<file path="config.mk">
export PLATFORM = asap7
export DESIGN_NAME = serial_mem_responder
export DESIGN_NICKNAME = d
export VERILOG_FILES = /design/src/rtl/cpu_pkg.sv /design/src/rtl/serial_mem_responder_byte_shift_reg.sv /design/src/rtl/serial_mem_responder.sv
export SDC_FILE = /design/constraint.sdc
export NUM_CORES = 1
export LEC_CHECK = 0
export ABC_AREA = 0
export BUFFER_PORTS_ARGS = -buffer_cell BUFx2_ASAP7_75t_R
export CORE_MARGIN = 1.5
export CORE_UTILIZATION = 45
export CORNER = TC
export DETAILED_ROUTE_END_ITERATION = 10
export HOLD_SLACK_MARGIN = 8.0
export PLACE_DENSITY_LB_ADDON = 0.08
export SLEW_MARGIN = 20
export SYNTH_ARGS = -nofsm -noshare
export SYNTH_HDL_FRONTEND = slang
export SYNTH_SLANG_ARGS = --single-unit
</file>
<file path="constraint.sdc">
# times in ps, capacitances in fF
create_clock -name clk -period 830 [get_ports clk]
set_input_delay 41.5 -clock clk [delete_from_list [all_inputs] [get_ports clk]]
set_output_delay 41.5 -clock clk [all_outputs]
set_load 1 [all_outputs]
</file>
<file path="src/rtl/cpu_pkg.sv">
// Shared definitions for cpu_core and its on-chip memory responder: instruction
// format encodings, the fetch-length rule and the responder FSM states.
package cpu_pkg;

    typedef enum logic [3:0] {
        OP_NOP  = 4'h0,
        OP_ADD  = 4'h1,
        OP_SUB  = 4'h2,
        OP_LD   = 4'h3,
        OP_ST   = 4'h4,
        OP_HALT = 4'hF
    } opcode_t;

    typedef enum logic [1:0] {
        R_TYPE  = 2'b00,
        I_TYPE  = 2'b01,
        M_TYPE  = 2'b10,
        SYS_END = 2'b11
    } fmt_t;

    // 16-bit instruction word; the format field sits in the low bits so the
    // responder can size a fetch from the first word alone.
    typedef struct packed {
        opcode_t    op;
        logic [2:0] rd;
        logic [2:0] rs1;
        logic [3:0] rs2;
        fmt_t       fmt;
    } instr_t;

    typedef enum logic [2:0] {
        ST_IDLE     = 3'd0,
        ST_PC_COL   = 3'd1,
        ST_FETCH_TX = 3'd2,
        ST_MAR_COL  = 3'd3,
        ST_DECIDE   = 3'd4,
        ST_MDR_COL  = 3'd5,
        ST_LOAD_TX  = 3'd6
    } state_t;

    function automatic logic [1:0] fetch_words(input fmt_t fmt);
        return ((fmt == R_TYPE) || (fmt == SYS_END)) ? 2'd1 : 2'd2;
    endfunction

endpackage

</file>
<file path="src/rtl/serial_mem_responder_byte_shift_reg.sv">
// LSB-first byte shifter: bytes enter at the top and move down, so after W/BUS_W
// shifts q holds the assembled word and q's low byte is always the next byte out.
module byte_shift_reg #(
    parameter int W     = 16,
    parameter int BUS_W = 8
) (
    input  logic             clk,
    input  logic             rst_n,
    input  logic             load,
    input  logic             shift,
    input  logic [W-1:0]     load_data,
    input  logic [BUS_W-1:0] sin,
    output logic [W-1:0]     q
);

    always_ff @(posedge clk or negedge rst_n) begin
        if (!rst_n) begin
            q <= '0;
        end else if (load) begin
            q <= load_data;
        end else if (shift) begin
            q <= {sin, q[W-1:BUS_W]};
        end
    end

endmodule

</file>
<file path="src/rtl/serial_mem_responder.sv">
// On-chip instruction/data memory agent for cpu_core's byte-wide host bus.
// Optional SERMEM_BOUNDS_CHECK_EN: out-of-range accesses read 0 / drop writes and set sticky err.
module serial_mem_responder
    import cpu_pkg::*;
#(
    parameter int DATA_W     = 16,
    parameter int BUS_W      = 8,
    parameter int ADDR_W     = 16,
    parameter int IMEM_DEPTH = 16,
    parameter int DMEM_DEPTH = 16
) (
    input  logic              clk,
    input  logic              rst_n,
    input  logic [BUS_W-1:0]  out_bus,
    input  logic              bus_pc,
    input  logic              bus_mar,
    input  logic              bus_mdr,
    output logic [BUS_W-1:0]  in_bus,
    output logic              ard_data_ready,
    output logic              ard_receive_ready,
    input  logic              imem_we,
    input  logic [ADDR_W-1:0] imem_waddr,
    input  logic [DATA_W-1:0] imem_wdata,
    input  logic [ADDR_W-1:0] dmem_raddr,
    output logic [DATA_W-1:0] dmem_rdata,
    output logic              err
);

    // Handshake: the CPU may present an out_bus byte only while ard_receive_ready is 1;
    // in_bus carries a byte exactly in the cycles ard_data_ready is 1, with no stalls.
    localparam int NB  = ADDR_W / BUS_W;
    localparam int NW  = DATA_W / BUS_W;
    localparam int IIW = $clog2(IMEM_DEPTH);
    localparam int DIW = $clog2(DMEM_DEPTH);
    localparam int CW  = $clog2(((NB > NW) ? NB : NW) + 1);

    logic [DATA_W-1:0] imem [IMEM_DEPTH];
    logic [DATA_W-1:0] dmem [DMEM_DEPTH];

    state_t            state, state_n;
    logic [CW-1:0]     byte_cnt, cnt_n;
    logic              second_q, second_n;
    logic [1:0]        nwords_q, nwords_n;
    logic              ready_q, ready_n;
    logic              rr_q;

    logic              addr_shift;
    logic [ADDR_W-1:0] addr_q, addr_next, fetch_addr;
    logic              dat_load, dat_shift;
    logic [DATA_W-1:0] dat_load_data, dat_q, store_data;
    logic [DATA_W-1:0] iword, dword;
    logic              fetch_latch, dmem_we;
    logic              i_ok, d_ok, iw_ok, dr_ok;

    function automatic logic [IIW-1:0] imem_idx(input logic [ADDR_W-1:0] a);
        return IIW'(a % ADDR_W'(IMEM_DEPTH));
    endfunction

    function automatic logic [DIW-1:0] dmem_idx(input logic [ADDR_W-1:0] a);
        return DIW'(a % ADDR_W'(DMEM_DEPTH));
    endfunction

    byte_shift_reg #(.W(ADDR_W), .BUS_W(BUS_W)) u_addr_sr (
        .clk       (clk),
        .rst_n     (rst_n),
        .load      (1'b0),
        .shift     (addr_shift),
        .load_data ('0),
        .sin       (out_bus),
        .q         (addr_q)
    );

    byte_shift_reg #(.W(DATA_W), .BUS_W(BUS_W)) u_data_sr (
        .clk       (clk),
        .rst_n     (rst_n),
        .load      (dat_load),
        .shift     (dat_shift),
        .load_data (dat_load_data),
        .sin       (out_bus),
        .q         (dat_q)
    );

    // Address including the byte on out_bus this cycle, so the last address byte
    // can select the first word without an extra cycle.
    assign addr_next  = {out_bus, addr_q[ADDR_W-1:BUS_W]};
    assign store_data = {out_bus, dat_q[DATA_W-1:BUS_W]};
    assign fetch_addr = (state == ST_FETCH_TX) ? addr_q + 1'b1 : addr_next;

`ifdef SERMEM_BOUNDS_CHECK_EN
    assign i_ok  = fetch_addr < ADDR_W'(IMEM_DEPTH);
    assign d_ok  = addr_q     < ADDR_W'(DMEM_DEPTH);
    assign iw_ok = imem_waddr < ADDR_W'(IMEM_DEPTH);
    assign dr_ok = dmem_raddr < ADDR_W'(DMEM_DEPTH);
`else
    assign i_ok  = 1'b1;
    assign d_ok  = 1'b1;
    assign iw_ok = 1'b1;
    assign dr_ok = 1'b1;
`endif

    assign iword      = i_ok  ? imem[imem_idx(fetch_addr)] : '0;
    assign dword      = d_ok  ? dmem[dmem_idx(addr_q)]     : '0;
    assign dmem_rdata = dr_ok ? dmem[dmem_idx(dmem_raddr)] : '0;

    always_comb begin
        state_n       = state;
        cnt_n         = byte_cnt;
        second_n      = second_q;
        nwords_n      = nwords_q;
        addr_shift    = 1'b0;
        dat_load      = 1'b0;
        dat_shift     = 1'b0;
        dat_load_data = iword;
        ready_n       = 1'b0;
        fetch_latch   = 1'b0;
        dmem_we       = 1'b0;
        case (state)
            ST_IDLE: begin
                if (bus_pc || bus_mar) begin
                    addr_shift = 1'b1;
                    cnt_n      = CW'(1);
                    state_n    = bus_pc ? ST_PC_COL : ST_MAR_COL;
                end
            end
            ST_PC_COL: begin
                addr_shift = 1'b1;
                cnt_n      = byte_cnt + 1'b1;
                if (byte_cnt == CW'(NB - 1)) begin
                    fetch_latch = 1'b1;
                    second_n    = 1'b0;
                    nwords_n    = fetch_words(fmt_t'(iword[1:0]));
                end
            end
            ST_FETCH_TX: begin
                if (byte_cnt != CW'(NW)) begin
                    dat_shift = 1'b1;
                    ready_n   = 1'b1;
                    cnt_n     = byte_cnt + 1'b1;
                end else if (!second_q && (nwords_q == 2'd2)) begin
                    fetch_latch = 1'b1;
                    second_n    = 1'b1;
                end else begin
                    state_n = ST_IDLE;
                end
            end
            ST_MAR_COL: begin
                addr_shift = 1'b1;
                cnt_n      = byte_cnt + 1'b1;
                if (byte_cnt == CW'(NB - 1)) begin
                    state_n = ST_DECIDE;
                end
            end
            ST_DECIDE: begin
                cnt_n = CW'(1);
                if (bus_mdr) begin
                    dat_shift = 1'b1;
                    state_n   = ST_MDR_COL;
                end else begin
                    dat_load      = 1'b1;
                    dat_load_data = dword;
                    ready_n       = 1'b1;
                    state_n       = ST_LOAD_TX;
                end
            end
            ST_MDR_COL: begin
                dat_shift = 1'b1;
                cnt_n     = byte_cnt + 1'b1;
                if (byte_cnt == CW'(NW - 1)) begin
                    dmem_we = 1'b1;
                    state_n = ST_IDLE;
                end
            end
            ST_LOAD_TX: begin
                if (byte_cnt != CW'(NW)) begin
                    dat_shift = 1'b1;
                    ready_n   = 1'b1;
                    cnt_n     = byte_cnt + 1'b1;
                end else begin
                    state_n = ST_IDLE;
                end
            end
            default: state_n = ST_IDLE;
        endcase
        // Each fetched word is captured as its first byte goes out.
        if (fetch_latch) begin
            dat_load      = 1'b1;
            dat_load_data = iword;
            ready_n       = 1'b1;
            cnt_n         = CW'(1);
            state_n       = ST_FETCH_TX;
        end
    end

    always_ff @(posedge clk or negedge rst_n) begin
        if (!rst_n) begin
            state    <= ST_IDLE;
            byte_cnt <= '0;
            second_q <= 1'b0;
            nwords_q <= 2'd1;
            ready_q  <= 1'b0;
            rr_q     <= 1'b0;
        end else begin
            state    <= state_n;
            byte_cnt <= cnt_n;
            second_q <= second_n;
            nwords_q <= nwords_n;
            ready_q  <= ready_n;
            rr_q     <= (state_n != ST_FETCH_TX) && (state_n != ST_LOAD_TX);
        end
    end

    always_ff @(posedge clk) begin
        if (imem_we && iw_ok) begin
            imem[imem_idx(imem_waddr)] <= imem_wdata;
        end
        if (dmem_we && d_ok) begin
            dmem[dmem_idx(addr_q)] <= store_data;
        end
    end

    assign in_bus            = dat_q[BUS_W-1:0];
    assign ard_data_ready    = ready_q;
    assign ard_receive_ready = rr_q;

`ifdef SERMEM_BOUNDS_CHECK_EN
    logic err_q, err_set;
    assign err_set = ((state == ST_IDLE) && bus_pc && bus_mar)
                   || (fetch_latch && !i_ok)
                   || ((state == ST_DECIDE) && !bus_mdr && !d_ok)
                   || (dmem_we && !d_ok);
    always_ff @(posedge clk or negedge rst_n) begin
        if (!rst_n) begin
            err_q <= 1'b0;
        end else begin
            err_q <= err_q | err_set;
        end
    end
    assign err = err_q;
`else
    assign err = 1'b0;
`endif

endmodule

</file>
# After elaboration in Yosys (flattened, before gate mapping)
# Memory sizes are Yosys's and may differ from the RTL's.
# Cells that the tools add are included.
# word_totals
regBits	42
ramBits	512
input_bits	62
output_inout_bits	27
elab_cells	89
mem_count	2
# classes
add_sub_neg	2
eq_ne	17
mux	44
reduce_logical	16
# mem_list
memory	words	word_bits	rd	rd_ports_with_merged_regs	write_ports	line_no	source
dmem	16	16	2	0	1	serial_mem_responder.sv:38	logic [DATA_W-1:0] dmem [DMEM_DEPTH];
imem	16	16	1	0	1	serial_mem_responder.sv:37	logic [DATA_W-1:0] imem [IMEM_DEPTH];
# op_table
operator	count
two-way mux 16 bit	5
two-way mux 3 bit	7
case mux 3 bit (7 select lines)	1
two-way mux 1 bit	18
two-way mux 2 bit	6
equality test 3 bit, second input constant	3
case mux 1 bit (2 select lines)	4
case mux 2 bit (4 select lines)	1
equality test 3 x 2 -> 1 bit, second input constant	2
!= test 2 bit, second input constant	3
!= test 3 bit, second input constant	2
nonzero test 5 bit	1
adder 4 x 1 -> 4 bit, second input constant	1
equality test 2 bit, second input constant	2
two-way mux 4 bit	1
AND reduction 4 bit	1
nonzero test 2 bit	2
OR reduction 2 bit	2
equality test 3 x 1 -> 1 bit, second input constant	1
zero test 3 bit	1
!= test 3 x 1 -> 1 bit, second input constant	1
!= test 3 x 2 -> 1 bit, second input constant	1
case mux 1 bit (3 select lines)	1
AND reduction 3 bit	1
other kinds (9)	11

# Logic depth before layout (Yosys ltp)
# Gate-level depths: netlist of the first run.
# logic_depth
word_depth	8
ltp_mapped	11
mapped_depth_nobuf	8

# By module
# A second synthesis of the first run with hierarchy kept.
# hier_totals
hier_cells	3441
area_unflattened_um2	425.474
# by_module_without_submodules
mod	n_inst	cells_each	area_each_um2	seq_area_each_um2
serial_mem_responder	1	3249	398.996	153.090
byte_shift_reg	2	96	13.239	6.065

# Least setup slack after synthesis of the first run
# Ideal clock, no wire load.
# synth_timing
path_kind	register to register
from	register state[0]
to	register u_data_sr.q[6]
setup_time_ps	27.9
t_arrival_ps	349.8
t_required_ps	802.1
setup_slack_ps	452.3
stages_incl_launch_ff	10
cell_sequence	DFFASRHQNx1 -> INVx2 -> OR3x1 -> AOI21x1 -> NAND2x2 -> BUFx2 -> OA33x2 -> AO21x1 -> AO21x1 -> AOI22x1
# synth_between
elab_chain_cells	7
elab_cells_between_ends	17
cone_classes	eq/ne: 5; mux: 9; reduce/logical: 2; memory: 1
# synth_rtl
item	line_no	source
start: declaration	serial_mem_responder.sv:40	state_t state, state_n;
start signal: assignment	serial_mem_responder.sv:203	state <= state_n;
equality test 3 x 2 -> 1 bit	serial_mem_responder.sv:87, serial_mem_responder.sv:117	
two-way mux 4 bit	serial_mem_responder.sv:87	assign fetch_addr = (state == ST_FETCH_TX) ? addr_q + 1'b1 : addr_next;
memory read (16 x 16 bit)	n/a	
two-way mux 16 bit	serial_mem_responder.sv:155	if (bus_mdr) begin
two-way mux 16 bit	serial_mem_responder.sv:117	case (state)
two-way mux 16 bit	serial_mem_responder.sv:185	if (fetch_latch) begin
two-way mux 16 bit	serial_mem_responder_byte_shift_reg.sv:19	end else if (load) begin
end signal: assignment	serial_mem_responder_byte_shift_reg.sv:20	q <= load_data;
end signal: assignment	serial_mem_responder_byte_shift_reg.sv:22	q <= {sin, q[W-1:BUS_W]};
end: declaration	serial_mem_responder_byte_shift_reg.sv:13	output logic [W-1:0] q
# Several ways; a longest one is shown, not always the timed one.
# A chain may end at the register's enable or synchronous reset.

# Worst setup path after layout of the first run
# layout_timing
from	register state[2]
to	register u_data_sr.q[13]
# The elaborated chain is that of the path after synthesis.

==> flow_summary_export.csv, run 1 <==
group,metric,value,unit
run_status,status,"finished clean",
sta,min_period,626.5,ps
die,floorplan.die_area,1122,um^2
synth,netlist.area_leader.share,35.66,%
sta,finalSetupTns,0,ps
cells_and_area,register_area,162.2,um^2
clocking,clock-root-buffer,"BUFx8",
sta,worstMarginPinSlew,247.7,ps
clocking,cts_buffers,34,
die,fp.dieH,33.50,um
routing,antenna_left,0,
clocking,cts_resized,0,
synth,avgSynthCellArea,0.1231,um^2
placed_design,place_hpwl,6417,um
worst_setup_path,critPathMaxFanout,23,
cells_and_area,area_growth,3.653,%
sta,rsz0062_at_grt,"false",
worst_setup_path,critPathMaxStageDelay,131,ps
worst_setup_path,slowest_stage,"DFFASRHQNx1",
synth,syn-instance-count,3401,
die,row_count,112,
worst_setup_path,r2r_cells,10,
clocking,clock-sinks,546,
worst_setup_path,cp-start-kind,"flop",
pwr,vdd_drop_max,0.002584,V
synth,synthXorXnorAreaFrac,0.1219,%
worst_setup_path,path_cells,"INVx2 -> OR3x1 -> AO21x1 -> BUFx3 -> NAND2x1 -> BUFx3 -> OAI22x1 -> OR4x1 -> OA211x2 -> OA21x2",
worst_setup_path,cp.depth,10,
worst_setup_path,cp_num_buf_inv,3,
clocking,clkTransAtPathRegs,16,ps
synth,synth_top_area_cell,"DFFHQNx1",
die,die_w,33.50,um
sta,setup_viol_count_final,0,
cells_and_area,antenna_cells,0,
routing,viasPerCell,8.325,
routing,drt_pre_antenna_iters,4,
pwr,power_density,8744,nW/um^2
synth,synthSimpleGateAreaFrac,25.93,%
synth,ys_warn_count,1,
global_route,grt_max_degree,155,
global_route,grt_util_all_layers,11.06,%
cells_and_area,drive_above_1_share,29.17,%
pwr,p_leak,379.9,nW
global_route,grt_pass1_vias,26320,
worst_setup_path,path_class,"flop to flop",
routing,drt_iter0_markers,709,
global_route,gr-total-overflow,0,
synth,synth-compound-area-share,27.43,%
synth,synthAdderAreaFrac,0.03134,%
sta,slew_headroom,22.61,%
global_route,grt_pass1_wl,15520,um
clocking,cts_tree,"built",
placed_design,place_congestion,0.5635,
clocking,clockBufferDepth,3,
sta,hold_viol_final,0,
worst_setup_path,crit_arrival,709,ps
routing,vias,30160,
die,core,921.0,um^2
die,initial_core_util,45.46,%
die,io_pins,89,
synth,yosysUniqueCellTypes,40,
pwr,fin_total_pwr,3.795,mW
cells_and_area,nNetsFinal,3378,
synth,ys_seq_area_share,38.74,%
synth,synthTopCellsByArea,"DFFHQNx1, NAND2x1, AO21x1",
hold_path,whs_path_depth,3,
routing,drt_wl_total,10680,um
synth,synth_comb_area_leader,"compound AO/OA/AOI/OAI gates",
sta,finClkSkew,9.335,ps
synth,synth-seq-cells,546,
cells_and_area,fill_cells,4632,
clocking,h-tree-depth,2,
worst_setup_path,cp_common_cell,"BUFx3",
job,max-cap-violations,0,
worst_setup_path,crit_path_end_kind,"flop",
cells_and_area,multi_input_area,224.1,um^2
routing,drc,0,
routing,routedWlPerCell,2.947,um
sta,max_freq,1596,MHz
worst_setup_path,crit_family,"simple AND/OR/NAND/NOR gates",
hold_path,hold_class,"primary input to flop",
synth,synth_flop_cell,"DFFHQNx1",
synth,syn-cell-area,418.7,um^2
placed_design,port_buffers,63,
clocking,clk_latency,95,ps
sta,final_max_slew_viol_count,0,
worst_setup_path,cp_data_required_time,912,ps
synth,async_flop_share,6.227,%
sta,fin_crit_sh,75.48,%
[sequential cells by signal, summed over array words and instances (netlist names), 2 cells and up]
register	flops
u_addr_sr.q	8
dmem	256
byte_cnt	2
imem	256
nwords_q	2
u_data_sr.q	16
state	3
[cell families after synthesis]
kind of cell / count (synthesis)
fa+ha+maj: 1
simple gates: 1235
xor+xnor: 3
flops: 546
compound gates: 1094
other cells: 2
buf+inv: 520
[power breakdown]
group          internal [mW]  switching, mW
clock                  0.366          0.288
sequential              1.21          0.225
combinational          0.860          0.848
total                   2.43           1.36
[repair_timing]
item | 4_1_cts | 5_1_grt
endpoints found under the hold margin | 344 | 0
setup buffers | 0 | 0
hold buffers | 48 | 0
[cell usage in the layout (no fill, tap or decap), types with 34 or more instances in the layout]
cell type / netlist / routed
TIEHIx1: 1 / 34
OA211x2: 245 / 245
NOR2x1: 242 / 242
DFFASRHQNx1: 34 / 34
DFFHQNx1: 512 / 512
AND3x1: 179 / 179
BUFx2: 296 / 114
BUFx16f: 0 / 36
OR3x1: 125 / 125
AO21x1: 430 / 430
INVx1: 206 / 205
AND2x2: 205 / 205
NAND2x1: 451 / 451
AOI21x1: 73 / 73
OA21x2: 243 / 243
OA33x2: 36 / 36
[per-stage QoR]
stage / instances / area [um^2] / utilization [%] / worst slack [ps] / hold WS [ps]
detailed placement: 3507 / 414.0 / 44.96 / 223.4 / 58.64
global route: 3623 / 434.0 / 47.12 / 193.7 / 8.869
finish: 3623 / 434.0 / 47.12 / 203.5 / 13.25
global placement: 3501 / 413.2 / 44.86 / 223.6 / 57.02
CTS: 3617 / 432.4 / 46.95 / 215.5 / 8.031
floorplan: 3434 / 420.2 / - / 452.3 / 14.83
[metal layers]
layer	share of wire, %	up-vias	GRT usage [%]	routed length, um
M7	0	-	0	0
M6	0	0	0	0
M1	-	11350	-	-
M2	40	17060	26.45	4309
M3	51	1585	24.11	5458
M5	1.7	2	1.430	183
M4	6.8	165	1.234	724
[worst register-to-register path: cells and delay by family, from the launching register on]
family                 cells  stage delay, ps
AOI/OAI and AO/OA          4             106
buffers and inverters      3             150
DFF                        1             131
and+or+nand+nor            3             230
[layout make-up]
class | instances | share of cell area (%)
Tap cell | 281 | 1.888
Sequential cell | 546 | 37.37
Clock buffer | 57 | 3.353
Multi-Input combinational cell | 2333 | 51.63
Tie cell | 35 | 0.3527
Inverter | 209 | 2.123
Clock inverter | 5 | 0.07727
Timing Repair Buffer | 157 | 3.208
[path summary, 6_finish.rpt]
path | start | to | slack (ps)
max | state[2]$_DFF_PN0_ | u_data_sr.q[13]$_DFFE_PN0P_ | 204
min | imem_wdata[6] | imem[10][6]$_DFFE_PP_ | 13
max reg2reg | state[2]$_DFF_PN0_ | u_data_sr.q[13]$_DFFE_PN0P_ | 204
min reg2reg | dmem[13][7]$_DFFE_PP_ | dmem[13][7]$_DFFE_PP_ | 59
max in group asynchronous | rst_n | u_data_sr.q[9]$_DFFE_PN0P_ | 731
min in group asynchronous | rst_n | nwords_q[0]$_DFFE_PN1P_ | 17
[cell usage after synthesis, drive strengths merged, types with 73 or more instances]
cell / number
OA21: 243
AND3: 179
OR3: 125
INV: 209
AO21: 430
BUF: 311
AOI21: 73
NOR2: 242
OA211: 245
NAND2: 453
AND2: 205
DFFHQN: 512
(Power assumes the default switching activity.)
==> inputs of run 2 (changes only) <==
==> constraint.sdc (replaced) <==
# times in ps, capacitances in fF
create_clock -name clk -period 540 [get_ports clk]
set_input_delay 27 -clock clk [delete_from_list [all_inputs] [get_ports clk]]
set_output_delay 27 -clock clk [all_outputs]
set_load 1 [all_outputs]
==> flow_summary_export.csv, run 2 (same netlist as run 1, synthesis figures left out) <==
group,metric,value,unit
worst_setup_path,r2r_cells,9,
die,row_count,112,
placed_design,port_buffers,63,
routing,viasPerCell,8.303,
cells_and_area,antenna_cells,0,
sta,finClkSkew,10.16,ps
cells_and_area,post-route-cell-area,439.1,um^2
placed_design,placed_cell_area,416.8,um^2
worst_setup_path,critPathMaxStageDelay,85,ps
sta,fin_crit_sh,91.97,%
job,max-cap-violations,0,
global_route,grt_util_all_layers,11.21,%
placed_design,pre_cts_ws,73.32,ps
die,fp.dieH,33.50,um
worst_setup_path,crit_path_end_kind,"output pin",
worst_setup_path,path_cells,"BUFx4 -> BUFx10 -> BUFx24 -> BUFx24 -> OA211x2 -> OR3x1 -> OA21x2 -> AO21x1 -> BUFx2",
placed_design,place_congestion,0.5703,
worst_setup_path,cp-start-kind,"primary input",
worst_setup_path,cp_data_required_time,513,ps
die,core,921.0,um^2
clocking,post-cts-setup-buffers,0,
worst_setup_path,slowest_stage,"OA211x2",
clocking,clk_latency,96,ps
clocking,clockBufferDepth,3,
routing,drc,0,
routing,antenna_left,0,
die,die_w,33.50,um
placed_design,place_hpwl,6507,um
die,floorplan.die_area,1122,um^2
worst_setup_path,r2r_start,"u_addr_sr.q[1]$_DFFE_PN0P_",
sta,hold_viol_final,0,
hold_path,hold_class,"primary input to flop",
cells_and_area,final_common_cell,"DFFHQNx1",
routing,vias,30560,
clocking,cts_tree,"built",
clocking,clock-sinks,546,
pwr,power_density,13230,nW/um^2
global_route,grt_pass1_vias,26480,
sta,final_max_slew_viol_count,0,
worst_setup_path,startpoint,"dmem_raddr[1]",
sta,rsz0062_at_grt,"false",
sta,finalSetupTns,0,ps
global_route,grt_pass1_wl,15740,um
cells_and_area,drive_above_1_share,30.38,%
routing,routedWlPerCell,2.939,um
cells_and_area,final_cell_mix,"DFFHQNx1, NAND2x1, AO21x1",
cells_and_area,nNetsFinal,3437,
clocking,h-tree-depth,2,
sta,setup_viol_count_final,0,
worst_setup_path,cp_common_cell,"BUFx24",
die,initial_core_util,45.46,%
worst_setup_path,r2r_slack,67,ps
routing,drt_iter0_markers,774,
cells_and_area,area_growth,4.879,%
clocking,clkTransAtPathRegs,16,ps
die,io_pins,89,
clocking,clock-root-buffer,"BUFx8",
pwr,vdd_drop_max,0.005772,V
cells_and_area,reg.largest.list,"dmem: 256 flops, imem: 256 flops, u_data_sr.q: 16 flops",
worst_setup_path,critPathMaxFanout,73,
sta,slew_headroom,22.26,%
global_route,grt_max_degree,159,
worst_setup_path,crit_end,"dmem_rdata[8]",
routing,drt_wl_total,10820,um
worst_setup_path,timing.rr.end,"u_data_sr.q[3]$_DFFE_PN0P_",
sta,postLayoutSetupSlackWorst,43.35,ps
clocking,cts_buffers,34,
sta,max_freq,2013,MHz
run_status,status,"finished clean",
worst_setup_path,crit_arrival,470,ps
pwr,p_leak,387.4,nW
sta,min_period,496.6,ps
sta,worstMarginPinSlew,248.8,ps
global_route,gr-total-overflow,0,
worst_setup_path,path_class,"primary input to output pin",
routing,drt_pre_antenna_iters,4,
run 2: cell types whose count changed in the layout (fill, tap and decap cells not counted), sizes merged:
| cell | change |
|---|---|
| INV | +1 |
| BUF | +56 |
| CKINVDC | +1 |
run 2: cell type report:
class                           count  area (um^2)
Clock buffer                       54        13.92
Clock inverter                      7       0.7873
Fill cell                        4704        481.9
Inverter                          209        9.215
Multi-Input combinational cell   2333        224.1
Sequential cell                   546        162.2
Tap cell                          281        8.194
Tie cell                           35        1.531
Timing Repair Buffer              216        19.23
run 2: per-stage QoR:
step | total power, mW | instances | hold WS, ps | utilization, %
after detailed placement | 4.820 | 3533 | 57.30 | 45.26
after global routing | 5.986 | 3681 | 9.565 | 47.68
after CTS | 5.802 | 3674 | 8.678 | 47.49
after global placement | 4.800 | 3531 | 56.90 | 45.23
after floorplan | 4.495 | 3434 | 0.3324 | -
final | 5.810 | 3681 | 12.18 | 47.68
run 2: report_power, final:
part / internal [mW] / leakage [nW] / switching (mW)
sequential: 1.86 / 121 / 0.330
clock: 0.543 / 22.1 / 0.445
combinational: 1.32 / 244 / 1.32
run 2: timing repair:
item                                   4_1_cts  5_1_grt
endpoints found under the hold margin      421        1
gates resized for setup                      0        0
hold buffers                                80        2
run 2: worst min path at each step:
stage / start / to / depth (start not counted)
3_3_place_gp: rst_n / u_data_sr.q[5]$_DFFE_PN0P_ / 1
6_report: imem_wdata[10] / imem[10][10]$_DFFE_PP_ / 4
2_1_floorplan: rst_n / nwords_q[0]$_DFFE_PN1P_ / 0
4_1_cts: imem_wdata[4] / imem[13][4]$_DFFE_PP_ / 4
3_5_place_dp: rst_n / u_data_sr.q[5]$_DFFE_PN0P_ / 1
5_1_grt: imem_wdata[10] / imem[4][10]$_DFFE_PP_ / 4
run 2: worst max-delay path: cells and delay by family:
kind            cells  cell delay (ps)
compound gates      3              124
simple gates        1               32
buf+inv             5              173
run 2: layer usage:
| layer | share of wire [%] | global-route usage [%] | wire length, um |
|---|---|---|---|
| M3 | 51 | 24.32 | 5517 |
| M7 | 0 | 0 | 0 |
| M5 | 1.7 | 1.384 | 185 |
| M6 | 0.018 | 0 | 2 |
| M2 | 39 | 26.51 | 4267 |
| M4 | 7.8 | 1.757 | 845 |
==> inputs of run 3 (changes only) <==
==> constraint.sdc (replaced) <==
# times in ps, capacitances in fF
create_clock -name clk -period 540 [get_ports clk]
set_input_delay 27 -clock clk [delete_from_list [all_inputs] [get_ports clk]]
set_output_delay 27 -clock clk [all_outputs]
set_load 5 [all_outputs]
==> flow_summary_export.csv, run 3 (same netlist as run 1, synthesis figures left out) <==
group,metric,value,unit
run_status,status,"finished clean",
clocking,post-cts-setup-buffers,0,
global_route,grt_pass1_wl,15760,um
clocking,cts_resized,0,
die,core,921.0,um^2
clocking,clock-sinks,546,
clocking,cts_tree,"built",
routing,routedWlPerCell,2.911,um
routing,drt_wl_total,10790,um
sta,postLayoutSetupSlackWorst,42.72,ps
worst_setup_path,path_class,"flop to flop",
sta,setup_viol_count_final,0,
routing,antenna_left,0,
routing,drt_pre_antenna_iters,6,
sta,slew_headroom,23.76,%
hold_path,hold_class,"primary input to flop",
sta,max_freq,2011,MHz
routing,drt_iter0_markers,694,
sta,fin_crit_sh,92.09,%
cells_and_area,reg.largest.list,"dmem: 256 flops, imem: 256 flops, u_data_sr.q: 16 flops",
worst_setup_path,slowest_stage,"DFFASRHQNx1",
die,fp.dieH,33.50,um
hold_path,hp-start,"bus_pc",
pwr,p_leak,387.3,nW
clocking,hold_buffers,114,
clocking,clkTransAtPathRegs,17,ps
routing,viasPerCell,8.253,
placed_design,pre_cts_ws,77.22,ps
global_route,grt_util_all_layers,11.15,%
pwr,vdd_drop_max,0.005643,V
worst_setup_path,r2r_start,"u_addr_sr.q[1]$_DFFE_PN0P_",
cells_and_area,final_common_cell,"DFFHQNx1",
worst_setup_path,cp-start-kind,"flop",
sta,final_max_slew_viol_count,0,
clocking,clockBufferDepth,3,
global_route,grt_pass1_vias,26920,
pwr,fin_total_pwr,5.809,mW
worst_setup_path,critPathMaxStageDelay,92,ps
sta,min_period,497.3,ps
worst_setup_path,r2r_cells,9,
die,die_w,33.50,um
cells_and_area,nNetsFinal,3464,
worst_setup_path,crit_family,"buffers and inverters",
cells_and_area,drive_above_1_share,30.94,%
worst_setup_path,critPathMaxFanout,70,
die,row_count,112,
sta,worstMarginPinSlew,244.0,ps
sta,finClkSkew,13.26,ps
sta,rsz0062_at_grt,"false",
clocking,cts_buffers,31,
placed_design,place_hpwl,6512,um
global_route,grt_max_degree,159,
global_route,gr-total-overflow,0,
hold_path,whs_path_depth,7,
job,max-cap-violations,0,
sta,finalSetupTns,0,ps
clocking,clk_latency,108,ps
routing,vias,30590,
hold_path,hold_end,"state[1]$_DFF_PN0_",
die,floorplan.die_area,1122,um^2
worst_setup_path,path_cells,"BUFx10 -> BUFx24 -> BUFx24 -> OA211x2 -> OR3x1 -> AND3x1 -> OA21x2 -> OR3x1 -> OA21x2",
worst_setup_path,crit_arrival,591,ps
worst_setup_path,cp_data_required_time,633,ps
cells_and_area,area_growth,5.060,%
placed_design,place_congestion,0.5764,
worst_setup_path,timing.rr.end,"u_data_sr.q[12]$_DFFE_PN0P_",
worst_setup_path,cp_num_buf_inv,3,
worst_setup_path,r2r_slack,43,ps
clocking,h-tree-depth,1,
pwr,power_density,13210,nW/um^2
routing,drc,0,
sta,hold_viol_final,0,
worst_setup_path,crit_path_end_kind,"flop",
cells_and_area,fin_util,47.76,%
cells_and_area,final_cell_mix,"DFFHQNx1, NAND2x1, AO21x1",
clocking,clock-root-buffer,"BUFx8",
die,io_pins,89,
placed_design,port_buffers,63,
cells_and_area,antenna_cells,0,
die,initial_core_util,45.46,%
run 3: cell types whose count changed in the layout (fill, tap and decap cells not counted), moves of 2 or more:
cell     change
BUFx2       +31
BUFx8        -2
INVx3        +3
BUFx16f      -4
BUFx6f       -2
run 3: power breakdown:
| group | leakage (nW) | switching (mW) | internal [mW] | total (mW) |
|---|---|---|---|---|
| Clock | 20.5 | 0.438 | 0.502 | 0.940 |
| Sequential | 121 | 0.329 | 1.85 | 2.18 |
| Combinational | 246 | 1.35 | 1.33 | 2.69 |
run 3: worst max-delay path by stage:
stage / from / endpoint / slack (ps) / cells after the start
2_1_floorplan: state[0]$_DFF_PN0_ / u_data_sr.q[6]$_DFFE_PN0P_ / 162 / 9
3_3_place_gp: u_addr_sr.q[1]$_DFFE_PN0P_ / u_data_sr.q[3]$_DFFE_PN0P_ / 73 / 9
3_5_place_dp: u_addr_sr.q[1]$_DFFE_PN0P_ / u_data_sr.q[3]$_DFFE_PN0P_ / 77 / 9
4_1_cts: u_addr_sr.q[1]$_DFFE_PN0P_ / u_data_sr.q[15]$_DFFE_PN0P_ / 70 / 9
5_1_grt: u_addr_sr.q[1]$_DFFE_PN0P_ / u_data_sr.q[12]$_DFFE_PN0P_ / 38 / 9
6_report: u_addr_sr.q[1]$_DFFE_PN0P_ / u_data_sr.q[12]$_DFFE_PN0P_ / 43 / 9
run 3: layer usage:
| metal | wire (um) | global-route usage [%] | vias to the layer above |
|---|---|---|---|
| M7 | 0 | 0 | - |
| M6 | 0 | 0 | 0 |
| M5 | 190 | 1.331 | 0 |
| M4 | 805 | 1.316 | 143 |
| M3 | 5495 | 24.21 | 1655 |
| M2 | 4299 | 26.77 | 17270 |
| M1 | - | - | 11520 |
run 3: area by class of cell:
class | count | area [um^2]
inverters | 209 | 9.215
clock inverters | 8 | 0.6561
repair buffers | 246 | 21.27
flip-flops and latches | 546 | 162.2
well taps | 281 | 8.194
fillers | 4751 | 481.1
tie cells | 35 | 1.531
multi-input cells | 2333 | 224.1
clock buffers | 49 | 12.77
run 3: through the flow:
stage / cell area (um^2) / cells / hold slack, ps
final: 439.9 / 3707 / 13.96
after global placement: 416.6 / 3531 / 57.15
after global routing: 439.9 / 3707 / 10.68
after detailed placement: 416.8 / 3533 / 57.14
after CTS: 438.6 / 3704 / 8.095
after floorplan: 420.2 / 3434 / 0.3324
run 3: worst min-delay path, delay by kind of cell:
kind                   cells  cell delay [ps]
AO/OA/AOI/OAI              4               68
AND/OR/NAND/NOR            2               20
buffers and inverters      1               18
